### config.mk
export PLATFORM = ihp-sg13g2
export DESIGN_NAME = pipe_front_ctrl
export DESIGN_NICKNAME = d
export VERILOG_FILES = /design/src/rtl/pipe_front_ctrl.sv
export SDC_FILE = /design/constraint.sdc
export NUM_CORES = 1
export LEC_CHECK = 0
export BUFFER_PORTS_ARGS = -buffer_cell sg13g2_buf_2
export CAP_MARGIN = 20
export CORE_MARGIN = 18
export CORE_UTILIZATION = 45
export CTS_CLUSTER_DIAMETER = 150
export DETAILED_ROUTE_END_ITERATION = 10
export PLACE_DENSITY_LB_ADDON = 0.25
export RECOVER_POWER = 50
export SLEW_MARGIN = 10
export SYNTH_ARGS = -nofsm -noshare
export SYNTH_HDL_FRONTEND = slang
export SYNTH_SLANG_ARGS = --single-unit
### constraint.sdc
create_clock -name clk -period 2.6 [get_ports clk]
set_clock_uncertainty 0.05 [all_clocks]
set_input_delay 0.78 -clock clk [delete_from_list [all_inputs] [get_ports clk]]
set_output_delay 0.78 -clock clk [all_outputs]
set_load 0.02 [all_outputs]
### src/rtl/pipe_front_ctrl.sv
// Front-end pipeline controller: PC register, IF/ID register, and the EX-stage
// hazard feedback (flag/rd/ex_kill) plus saturating stall/flush event counters.
module pipe_front_ctrl #(
    parameter logic [31:0] RESET_PC = 32'h0000_0000,
    parameter int          CNT_W    = 16
) (
    input  logic             clk,
    input  logic             rst,
    input  logic [31:0]      if_ins,
    input  logic             flush,
    input  logic             bubble,
    input  logic             pc_en,
    input  logic [1:0]       tag,
    output logic [31:0]      pc,
    output logic [31:0]      id_ins,
    output logic [31:0]      id_pc,
    output logic [1:0]       flag,
    output logic [4:0]       rd,
    output logic             ex_kill,
    output logic [CNT_W-1:0] stall_cnt,
    output logic [CNT_W-1:0] flush_cnt
);

    localparam logic [1:0]       TAG_LOAD   = 2'd1;
    localparam logic [1:0]       TAG_BRANCH = 2'd2;
    localparam logic [1:0]       TAG_JUMP   = 2'd3;
    localparam logic [CNT_W-1:0] CNT_MAX    = '1;

    logic [31:0] pc4;
    logic [31:0] br_off;
    logic [31:0] bt;
    logic [31:0] jt;
    logic [31:0] pc_nxt;
    logic [31:0] id_ins_nxt;
    logic [31:0] id_pc_nxt;
    logic [1:0]  flag_nxt;
    logic [4:0]  rd_nxt;
    logic        ex_kill_nxt;
    logic        flush_eff;

    // Redirect targets are relative to the instruction sitting in ID.
    assign pc4    = id_pc + 32'd4;
    assign br_off = {{14{id_ins[15]}}, id_ins[15:0], 2'b00};
    assign bt     = pc4 + br_off;
    assign jt     = {pc4[31:28], id_ins[25:0], 2'b00};

    // A stall masks a simultaneous flush; it is re-issued once the stall drops.
    assign flush_eff = pc_en & ~flush;

    always_comb begin
        pc_nxt = pc;
        if (pc_en) begin
            case (tag)
                TAG_JUMP:   pc_nxt = jt;
                TAG_BRANCH: pc_nxt = bt;
                default:    pc_nxt = pc + 32'd4;
            endcase
        end
    end

    always_comb begin
        id_ins_nxt = id_ins;
        id_pc_nxt  = id_pc;
        if (pc_en) begin
            id_ins_nxt = flush ? if_ins : 32'h0000_0000;
            id_pc_nxt  = pc;
        end
    end

    always_comb begin
        flag_nxt    = 2'd0;
        rd_nxt      = 5'd0;
        ex_kill_nxt = 1'b1;
        if (bubble) begin
            flag_nxt    = tag;
            ex_kill_nxt = 1'b0;
            if (tag == TAG_LOAD) begin
                rd_nxt = id_ins[20:16];
            end
        end
    end

    always_ff @(posedge clk) begin
        if (rst) begin
            pc      <= RESET_PC;
            id_ins  <= 32'h0000_0000;
            id_pc   <= 32'h0000_0000;
            flag    <= 2'd0;
            rd      <= 5'd0;
            ex_kill <= 1'b1;
        end else begin
            pc      <= pc_nxt;
            id_ins  <= id_ins_nxt;
            id_pc   <= id_pc_nxt;
            flag    <= flag_nxt;
            rd      <= rd_nxt;
            ex_kill <= ex_kill_nxt;
        end
    end

    always_ff @(posedge clk) begin
        if (rst) begin
            stall_cnt <= '0;
            flush_cnt <= '0;
        end else begin
            if (!pc_en && stall_cnt != CNT_MAX) begin
                stall_cnt <= stall_cnt + 1'b1;
            end
            if (flush_eff && flush_cnt != CNT_MAX) begin
                flush_cnt <= flush_cnt + 1'b1;
            end
        end
    end

endmodule

# Word level (Yosys, flattened, before mapping)
# Index checks and enable logic that the tools add are counted.
[word_totals] out_inout_bits=136 latchBits=0 rom_bits=0 n_memories=0 register_bits=136 input_bits=39 ramBits=0
[classes] muxes=3 n_bitwise=4 n_addsub=5 n_div=0 eq_ne=5 n_reduce_logical=5 n_mul=0 order_cmp=0 shifts=0
[ops] op="32-bit by 3-bit adder with 32-bit output, second input constant" n=2
[ops] op="32-bit case mux with 2 select lines" n=1
[ops] op="16-bit by 1-bit adder with 16-bit output, second input constant" n=2
[ops] op="32-bit adder" n=1
[ops] op="32-bit two-way mux" n=1
[ops] op="16-bit != test, second input constant" n=2
[ops] op="2-bit equality test, second input constant" n=2
[ops] op="1-bit NOT" n=3
[ops] op="3-bit OR reduction" n=1
[ops] op="2-bit by 1-bit equality test with 1-bit output, second input constant" n=1
[ops] op="1-bit logical AND" n=2
[ops] op="2-bit OR reduction" n=1
[ops] op="1-bit bitwise AND" n=1
[ops] op="1-bit logical NOT" n=1
[ops] op="1-bit two-way mux" n=1

# Depth between registers and ports, before layout
# Gate-level depths: netlist of run 1.
[depth] ltp_word=3 ltp_mapped=16 mapped_depth_nobuf=12

# Least setup slack after synthesis of run 1
# Ideal clock, no wire load.
[synth_path] path_kind="reg2reg" start="reg id_pc[4]" end="reg pc[27]" arrival_ps=2022 path_stages_with_launch=17 slack_ps=406 path_buffers=4 synth_period_minus_slack_ps=2194 required_ps=2429 cell_sequence="dfrbpq_1 -> buf_8 -> and4_1 -> buf_2 -> nand4_1 -> buf_2 -> or3_1 -> buf_1 -> xnor2_1 -> o21ai_1 -> a22oi_1 -> nor3_1 -> a21oi_1 -> mux2_1 -> xor2_1 -> a21oi_1 -> nor2_1"
[synth_via] elab_chain_cells=3
[synth_lines] item="from (decl)" line_no="16" source="output logic [31:0] id_pc,"
[synth_lines] item="from (signal assigned)" line_no="94" source="id_pc <= id_pc_nxt;"
[synth_lines] item="32-bit by 3-bit adder with 32-bit output" line_no="42" source="assign pc4 = id_pc + 32'd4;"
[synth_lines] item="32-bit adder" line_no="44" source="assign bt = pc4 + br_off;"
[synth_lines] item="32-bit case mux with 2 select lines" line_no="53" source="case (tag)"
[synth_lines] item="to (signal assigned)" line_no="92" source="pc <= pc_nxt;"
[synth_lines] item="to (decl)" line_no="14" source="output logic [31:0] pc,"
# Every way passes these cells.
# A chain may end at the register's enable or synchronous reset.

# Final worst setup path of run 1
[layout_path] start="reg id_pc[4]" end="reg pc[28]"
[layout_via] elab_chain_cells=3
[layout_lines] item="32-bit by 3-bit adder with 32-bit output (*)" line_no="42"
[layout_lines] item="32-bit adder" line_no="44"
[layout_lines] item="32-bit case mux with 2 select lines (*)" line_no="53"
# Every way passes the cells marked *; elsewhere a longest branch is shown, timed or not.

==> results of run 1 <==
-- stage by stage --
step | instances | power [mW] | TNS, ns | utilization | cell area [µm²]
floorplan | 1403 | 3.19 | 0 | - | 18400
global placement | 1597 | 3.34 | 0 | 0.528 | 20000
detailed placement | 1597 | 3.34 | 0 | 0.528 | 20000
CTS | 1654 | 5.99 | 0 | 0.568 | 21500
global route | 1660 | 6.14 | -0.00447 | 0.567 | 21500
finish | 1660 | 5.96 | 0 | 0.567 | 21500
-- state kept, by name, summed over array words and instances (netlist names) --
signal and cells:
id_pc 32, pc 32, stall_cnt 16, rd 5, id_ins 32, flag 2, flush_cnt 16, ex_kill 1
-- cells in the mapped netlist, drive strengths merged (14+ instances only) --
| library cell | instances | area [µm²] |
|---|---|---|
| nor2b | 20 | 181 |
| a21oi | 101 | 922 |
| a22oi | 57 | 618 |
| or2 | 14 | 127 |
| and2 | 39 | 354 |
| nand4 | 24 | 261 |
| a221oi | 25 | 363 |
| nand2 | 148 | 1080 |
| nand2b | 21 | 191 |
| dfrbpq | 136 | 6660 |
| inv | 47 | 256 |
| nor2 | 138 | 1000 |
| nor3 | 37 | 343 |
| nand3 | 50 | 454 |
| and3 | 17 | 216 |
| nor4 | 20 | 229 |
| xor2 | 40 | 581 |
| a21o | 14 | 178 |
| xnor2 | 58 | 842 |
| o21ai | 96 | 871 |
| buf | 120 | 1010 |
-- kinds of logic after synthesis --
logic type / synth area share
simple gates: 0.281
compound gates: 0.170
buf+inv: 0.0730
flops: 0.383
xor+xnor: 0.0817
mux: 0.0115
other cells: 0.000417
-- worst min path at each step --
stage | startpoint | to | cells after the start
floorplan | flush_cnt[15] | flush_cnt[15] | 2
global placement | id_ins[30] | id_ins[30] | 2
detailed placement | id_ins[30] | id_ins[30] | 2
CTS | id_ins[30] | id_ins[30] | 2
global route | flush_cnt[15] | flush_cnt[15] | 2
finish | flush_cnt[15] | flush_cnt[15] | 2
-- worst reg2reg max path, stage by stage (launching register included) --
cell	delay, ns
dfrbpq_1	0.25
and4_1	0.24
buf_1	0.17
nand3_1	0.34
nor4_1	0.40
nand4_1	0.24
a221oi_1	0.20
nand4_1	0.15
a21oi_1	0.11
o21ai_1	0.10
a21oi_1	0.10
-- power groups by stage --
stage | clock network (mW) | registers (mW) | logic, mW
2_1_floorplan | 0 | 2.97 | 0.218
3_5_place_dp | 0 | 2.96 | 0.378
4_1_cts | 2.67 | 2.94 | 0.380
5_1_grt | 2.78 | 2.94 | 0.421
6_report | 2.64 | 2.94 | 0.380
3_3_place_gp | 0 | 2.96 | 0.375
-- what timing repair did --
action,CTS,global route
hold buffers,0,0
setup endpoints to repair,0,13
setup buffers,0,6
gates resized for setup,0,6
-- per-layer routing --
metal	GRT usage	vias up	share of wire
Metal5	0	-	0.00045
Metal4	0.00266	8	0.041
Metal2	0.243	4571	0.47
Metal3	0.186	301	0.49
Metal1	-	5103	-
-- cell type report --
cell class	instances	share of cell area
multi-input combinational	964	0.442
clock buffer	49	0.0701
timing repair buffer	320	0.117
clock inverter	8	0.00203
tie	136	0.0460
inverter	47	0.0119
sequential	136	0.311
==> summary.md, run 1 <==
| Metric | Value |
|---|---|
| Final Worst Setup Slack | 0.101 ns |
| Outcome | finished with violations |
| Levels on crit path | 10 |
| Starting Density | 0.460 |
| Arr. time, crit path | 2.68 ns |
| Setup crit end kind | flop |
| Gate count of the mapped netlist | 1268 |
| Chip Width | 233 µm |
| Main synth FF type | dfrbpq_1 |
| CP Cell Sequence | and4_1, buf_1, nand3_1, nor4_1, nand4_1, a221oi_1, nand4_1, a21oi_1, o21ai_1, a21oi_1 |
| Most common cell after layout, fill and taps aside | buf_1 |
| Core area | 37800 µm² |
| Flop2flop setup slack | 0.10 ns |
| Synth unique cells | 34 |
| Critical path type | reg2reg |
| Fin crit share | 0.961 |
| Port Buffers | 174 |
| Die Height | 233 µm |
| Share of cells above drive strength 1 | 0.0988 |
| First-pass GRT wire length | 68.0 mm |
| Setup slack at placement | 0.0476 ns |
| Grt ovf | 0 |
| LEAKAGE | 1110 nW |
| Starting DRT DRC Count | 668 |
| CP max stage cell | nor4_1 |
| Critical path fanouts, max | 8 |
| RR Endpoint | pc[28] |
| Failing checks | max-fanout violations |
| CP startpoint kind | flop |
| Fillers | 2208 |
| Reg2reg path depth | 10 |
| TAP cells | 0 |
| Latest clock arrival within the worst-skew pair | 0.37 ns |
| Num rows | 51 |
| Commonest cells after routing, fill and taps aside | buf_1, nand2_1, nor2_1 |
| Tmin final | 2.50 ns |
| Vias in the first global route | 10114 |
| GRT Overall Usage | 0.107 |
| Via count | 9983 |
| Ant. Diodes | 0 |
| Drt pass-1 iters | 5 |
| H-tree levels | 5 |
| Metal4 Wirelength | 1.80 mm |
| Sw Pwr | 1.11 mW |
| DR WL/cell | 26.6 µm |
| Gpl congestion | 0.565 |
| Clock sinks | 136 |
| Max Transition Viols Final | 0 |
| Critical Path Sink | pc[28] |
| Seq pwr share | 0.493 |
| Worst Tran Pin Value | 0.403 ns |
| Seq cells post-synth | 136 |
| Metal3 WL | 21.6 mm |
| Syn avg cell area | 13.7 µm² |
| DPL Wire Length | 35.0 mm |
| Clock power share | 0.444 |
| Crit path buffers/inverters | 1 |
| Area Overhead vs Synth | 23.3% |
| ANT nets after route | 0 |
| IO Count | 175 |
| Reg area | 6660 µm² |
| Clock tree buffer depth | 3 |
| Sw frac | 0.186 |
| Nets@finish | 1693 |
| Final Setup Violations | 0 |
| Reg2reg start | id_pc[4] |
| DRC violations left | 0 |
| Crit-path leading delay family | simple AND/OR/NAND/NOR gates |
| Origin of the worst setup path | id_pc[4] |
| Hold Slack | 0.251 ns |
| Die area | 54100 µm² |
| Register area share after synthesis | 0.383 |
| Comb power frac | 0.064 |
| Largest net degree at the start of global routing | 17 |
| Final hold violations | 0 |
| Antenna violations before repair | 0 |
| Metal2 wire length | 20.7 mm |
| Fmax | 400 MHz |
| CTS Buf Count | 49 |
| Total Wirelength | 44.1 mm |
| Worst min-delay path class | reg2reg |
| Area of the multi-input gates | 9490 µm² |
| Pins over their fanout limit | 1 |
| Vias per std cell | 6.01 |
| Power density over the cells | 278 nW/µm² |
| Internal | 4.86 mW |
| CTS tree | built |
| Max_cap viols | 0 |
| Critical Path Max Stage Delay | 0.40 ns |
| Peak supply drop | 8470 µV |
| Slew margin rel. | 0.839 |
| Critical Path RT | 2.78 ns |
| Worst-path clk slew | 0.03 ns |
| Post-Syn Area | 17400 µm² |
| CTS root buf | buf_8 |
| Warnings from Yosys | 1 |
(Power assumes the default switching activity.)
==> inputs of run 2 (changes only) <==
SETUP_SLACK_MARGIN = 0.05   (was default)
clock period = 2.9 ns   (was 2.6 ns; I/O delays follow)
==> run 2 against run 1 <==
The run still ends with max-fanout violations unresolved. Register-to-register slack gained 0.19 ns. Die area is the same. Worst hold slack gained 0.018 ns. Sequential share of layout area grew 0.38 points. Via count grew 0.17%. Global-route usage is essentially flat. Clock power shrank 11%. Worst setup slack gained 0.19 ns. Total power shrank 11%. Wire length grew 0.16%. Critical path type unchanged. Highest routed layer unchanged.
==> summary.md, run 2 (synthesis results as in run 1) <==
| Metric | Value |
|---|---|
| First-pass GRT wire length | 67.6 mm |
| DR WL/cell | 27.1 µm |
| Worst min-delay path class | reg2reg |
| ANT nets after route | 0 |
| CP startpoint kind | flop |
| Via count | 10000 |
| Fmax | 384 MHz |
| Final Worst Setup Slack | 0.292 ns |
| Die Height | 233 µm |
| Commonest cells after routing, fill and taps aside | buf_1, nand2_1, nor2_1 |
| TAP cells | 0 |
| DPL Wire Length | 34.8 mm |
| RSZ-0062 raised after global routing | no |
| Utilization after layout | 0.560 |
| Registers with the most flip-flops | id_ins x32, id_pc x32, pc x32 |
| GRT Overall Usage | 0.107 |
| Arr. time, crit path | 2.80 ns |
| Pins over their fanout limit | 1 |
| Latest clock arrival within the worst-skew pair | 0.37 ns |
| CTS Buf Count | 49 |
| Die area | 54100 µm² |
| Post-Route Setup TNS | 0 ns |
| Max Transition Viols Final | 0 |
| H-tree levels | 5 |
| Outcome | finished with violations |
| Starting DRT DRC Count | 680 |
| Most frequent CP cell | a21oi_1 |
| Slew margin rel. | 0.805 |
| Total power | 5.32 mW |
| Critical path fanouts, max | 8 |
| Tmin final | 2.61 ns |
| IO Count | 175 |
| Largest net degree at the start of global routing | 17 |
| Antenna violations before repair | 0 |
| Total Wirelength | 44.2 mm |
| Chip Width | 233 µm |
| Clock tree buffer depth | 3 |
| Port Buffers | 174 |
| Fin crit share | 0.899 |
| Crit path buffers/inverters | 1 |
| Final hold violations | 0 |
| Worst Tran Pin Value | 0.489 ns |
| LEAKAGE | 1130 nW |
| Critical Path RT | 3.09 ns |
| Internal | 4.35 mW |
| Power density over the cells | 251 nW/µm² |
| Num rows | 51 |
| Clock power share | 0.442 |
| Worst-path clk slew | 0.03 ns |
| Peak supply drop | 5400 µV |
| Most common cell after layout, fill and taps aside | buf_1 |
| DRC violations left | 0 |
| Setup crit end kind | flop |
| Sw Pwr | 0.973 mW |
| Core area | 37800 µm² |
| Ant. Diodes | 0 |
| Area Overhead vs Synth | 21.8% |
| Final Setup Violations | 0 |
| Failing checks | max-fanout violations |
| CTS tree | built |
| Seq pwr share | 0.496 |
| Setup slack at placement | 0.284 ns |
| Max_cap viols | 0 |
| Critical Path Max Stage Delay | 0.29 ns |
| Vias per std cell | 6.14 |
| CP Cell Sequence | buf_1, and4_1, a21oi_1, or2_1, a221oi_1, or3_1, a21o_1, a21oi_2, or3_1, a221oi_1, nor3_1, a21oi_1, a21oi_1 |
| Drt pass-1 iters | 5 |
| Share of cells above drive strength 1 | 0.0902 |
| Nets@finish | 1662 |
| Grt ovf | 0 |
| CTS root buf | buf_8 |
| Crit-path leading delay family | compound AO/OA/AOI/OAI gates |
| Clock sinks | 136 |
| Critical path type | reg2reg |
| Starting Density | 0.460 |
| Vias in the first global route | 9946 |
| Sw frac | 0.183 |
| Comb power frac | 0.062 |
| Gpl congestion | 0.568 |
| CP max stage cell | a221oi_1 |
run 2: changes by cell type in the layout (fill, tap and decap cells not counted):
| cell | delta |
|---|---|
| and4_2 | -1 |
| a21oi_1 | +1 |
| nand2_1 | +1 |
| buf_2 | -14 |
| buf_1 | -17 |
| a21oi_2 | -1 |
| nand2_2 | -1 |
| and4_1 | +1 |
run 2: power groups by stage:
stage / registers [mW] / clock network (mW) / logic, mW
6_report: 2.64 / 2.35 / 0.332
5_1_grt: 2.64 / 2.47 / 0.369
4_1_cts: 2.64 / 2.38 / 0.333
3_5_place_dp: 2.66 / 0 / 0.331
3_3_place_gp: 2.66 / 0 / 0.330
2_1_floorplan: 2.67 / 0 / 0.196
run 2: metal layers:
metal   up-vias  wire length, µm  global-route usage
Metal1     5037                -                   -
Metal2     4602            20800               0.250
Metal3      355            21200               0.181
Metal4        6             2230             0.00217
Metal5        -               20            0.000191
run 2: worst paths after layout:
check                           startpoint       end  slack, ns  depth (start not counted)
worst max-delay path              id_pc[2]    pc[25]       0.29                         13
worst min-delay path                 pc[0]  id_pc[0]       0.27                          2
worst max register to register    id_pc[2]    pc[25]       0.29                         13
worst min register to register       pc[0]  id_pc[0]       0.27                          2
run 2: worst reg2reg max path, stage by stage, from the launching register on:
cell	delay, ns
dfrbpq_1	0.25
buf_1	0.20
and4_1	0.25
a21oi_1	0.09
or2_1	0.12
a221oi_1	0.25
or3_1	0.19
a21o_1	0.18
a21oi_2	0.17
or3_1	0.19
a221oi_1	0.29
nor3_1	0.09
a21oi_1	0.10
a21oi_1	0.07
run 2: metrics by stage:
stage	hold WS, ns	std cells	cell area [µm²]
2_1_floorplan	0.288	1403	18400
6_report	0.268	1629	21200
4_1_cts	0.267	1626	21300
5_1_grt	0.281	1629	21200
3_3_place_gp	0.240	1569	19800
3_5_place_dp	0.258	1569	19800
run 2: layout make-up:
class | count | area (µm²)
fillers | 2218 | 16700
multi-input cells | 964 | 9480
flip-flops and latches | 136 | 6660
repair buffers | 289 | 2260
clock buffers | 49 | 1500
tie cells | 136 | 987
inverters | 47 | 256
clock inverters | 8 | 43.5
run 2: timing repair:
item                                    CTS  global route
setup buffers                             0             3
gates resized for setup                   0             2
endpoints found under the setup margin    0             3
hold buffers                              0             0
==> inputs of run 3 (changes only) <==
BUFFER_PORTS_ARGS = -buffer_cell sg13g2_buf_4   (was -buffer_cell sg13g2_buf_2)
==> run 3 against run 2 <==
Clock-buffer cell count did not move. Cell count grew 0.25%. Fmax fell by 1.3%. Highest routed layer unchanged. Total power increased by 0.59%. Critical path depth unchanged. Largest power group unchanged. Worst setup slack worse by 0.033 ns. Non-clock buffer count up 4. Largest cell class unchanged. The run still ends with max-fanout violations unresolved. Clock power about the same. Sequential cell count is the same. Via count down 0.26%. First-iteration DRC count up 0.59%. Global-route usage increased by 0.16 points.
==> summary.md, run 3 (synthesis results as in run 1) <==
| Metric | Value |
|---|---|
| Critical Path RT | 3.11 ns |
| Reg area | 6660 µm² |
| Max_cap viols | 0 |
| Most frequent CP cell | xnor2_1 |
| Worst-path clk slew | 0.03 ns |
| Clock sinks | 136 |
| Reg2reg start | id_pc[6] |
| Clock power share | 0.442 |
| Total Wirelength | 44.3 mm |
| Setup crit end kind | flop |
| CP startpoint kind | flop |
| Sw frac | 0.184 |
| TAP cells | 0 |
| Core area | 37800 µm² |
| CTS tree | built |
| Grt ovf | 0 |
| Port Buffers | 174 |
| Hold depth | 2 |
| Max Transition Viols Final | 0 |
| Pins over their fanout limit | 1 |
| Starting Density | 0.460 |
| Antenna violations before repair | 0 |
| Fin crit share | 0.911 |
| ANT nets after route | 0 |
| Vias in the first global route | 9958 |
| Nets@finish | 1666 |
| Worst Tran Pin Value | 0.476 ns |
| Via count | 9974 |
| CTS root buf | buf_8 |
| Internal | 4.37 mW |
| Chip Width | 233 µm |
| Critical path fanouts, max | 8 |
| Die area | 54100 µm² |
| Power density over the cells | 247 nW/µm² |
| Hold endpoint | flush_cnt[15] |
| First-pass GRT wire length | 68.7 mm |
| RSZ-0062 raised after global routing | no |
| Area Overhead vs Synth | 24.5% |
| Area of the multi-input gates | 9460 µm² |
| Worst min-delay path class | reg2reg |
| Total power | 5.35 mW |
| Vias per std cell | 6.11 |
| Post-CTS sizing | 0 |
| Comb power frac | 0.065 |
| Tmin final | 2.64 ns |
| Crit path buffers/inverters | 1 |
| Critical path type | reg2reg |
| Largest net degree at the start of global routing | 17 |
| Registers with the most flip-flops | id_ins x32, id_pc x32, pc x32 |
| Critical Path Max Stage Delay | 0.33 ns |
| Gpl congestion | 0.559 |
| IO Count | 175 |
| Die Height | 233 µm |
| Commonest cells after routing, fill and taps aside | buf_1, nand2_1, nor2_1 |
| Crit-path leading delay family | simple AND/OR/NAND/NOR gates |
| Arr. time, crit path | 2.85 ns |
| DR WL/cell | 27.1 µm |
| Clock tree buffer depth | 3 |
| CP max stage cell | nand4_1 |
| Seq pwr share | 0.493 |
| DPL Wire Length | 35.0 mm |
| Sw Pwr | 0.987 mW |
| DRC violations left | 0 |
| Starting DRT DRC Count | 684 |
| Flop2flop setup slack | 0.26 ns |
| Latest clock arrival within the worst-skew pair | 0.37 ns |
| Outcome | finished with violations |
| Num rows | 51 |
| GRT Overall Usage | 0.108 |
| Peak supply drop | 5380 µV |
| Fillers | 2185 |
| Post-Route Setup TNS | 0 ns |
| LEAKAGE | 1110 nW |
| Slew margin rel. | 0.810 |
| Final hold violations | 0 |
| CTS Buf Count | 49 |
| Final Setup Violations | 0 |
| Fmax | 379 MHz |
| Most common cell after layout, fill and taps aside | buf_1 |
| H-tree levels | 5 |
| Failing checks | max-fanout violations |
| RR Endpoint | pc[24] |
| Hold_buf cts | 0 |
| Share of cells above drive strength 1 | 0.0851 |
| Hold_sp | flush_cnt[15] |
| Drt pass-1 iters | 5 |
| Postcts setup bufs | 0 |
| Reg2reg path depth | 13 |
| CP Cell Sequence | nand4_1, buf_1, nor2_1, xnor2_1, xnor2_1, nand4_1, a21oi_1, o21ai_1, nand2_2, mux2_1, xnor2_1, o21ai_1, a21o_1 |
| Ant. Diodes | 0 |
run 3: cell types whose count changed in the layout (fill, tap and decap cells not counted), sizes merged:
cell / previous run / this run
buf: 338 / 341
dlygate4sd2: 0 / 1
run 3: worst max-delay path by stage:
| stage | startpoint | to | slack (ns) | cells after the start |
|---|---|---|---|---|
| after floorplan | id_pc[4] | pc[27] | 0.71 | 16 |
| after global placement | id_pc[2] | pc[23] | 0.38 | 13 |
| after detailed placement | id_pc[2] | pc[24] | 0.25 | 11 |
| after CTS | id_pc[2] | pc[24] | 0.20 | 11 |
| after global routing | id_pc[7] | pc[24] | 0.06 | 13 |
| final | id_pc[6] | pc[24] | 0.26 | 13 |
run 3: cell type report:
class	count	share of cell area
clock buffer	49	0.0694
clock inverter	8	0.00201
inverter	47	0.0118
multi-input combinational	964	0.437
sequential	136	0.307
tie	136	0.0455
timing repair buffer	293	0.127
run 3: stage by stage:
step | instance area, µm² | setup WS (ns) | util | hold WS, ns | cells
after global routing | 21700 | 0.0559 | 0.573 | 0.283 | 1633
after global placement | 20700 | 0.375 | 0.547 | 0.243 | 1570
final | 21700 | 0.259 | 0.573 | 0.253 | 1633
after detailed placement | 20700 | 0.250 | 0.547 | 0.257 | 1570
after CTS | 22300 | 0.205 | 0.588 | 0.263 | 1627
after floorplan | 18400 | 0.706 | - | 0.288 | 1403
run 3: worst min-delay path, cell delays in order, from the launching register on:
cell and delay, ns:
dfrbpq_1 0.19, a21oi_1 0.05, nor2_1 0.03
run 3: metal layers:
layer,routed length [µm],global-route usage,share of wire,vias up
Metal4,1750,0.000161,0.039,4
Metal2,21300,0.257,0.48,4598
Metal5,7,0,0.00016,-
Metal3,21300,0.183,0.48,321
Metal1,-,-,-,5051
run 3: power groups by stage:
| stage | sequential, mW | clock [mW] | combinational [mW] |
|---|---|---|---|
| final | 2.64 | 2.37 | 0.349 |
| after global routing | 2.64 | 2.49 | 0.385 |
| after CTS | 2.64 | 2.38 | 0.363 |
| after detailed placement | 2.66 | 0 | 0.361 |
| after global placement | 2.66 | 0 | 0.358 |
| after floorplan | 2.67 | 0 | 0.196 |
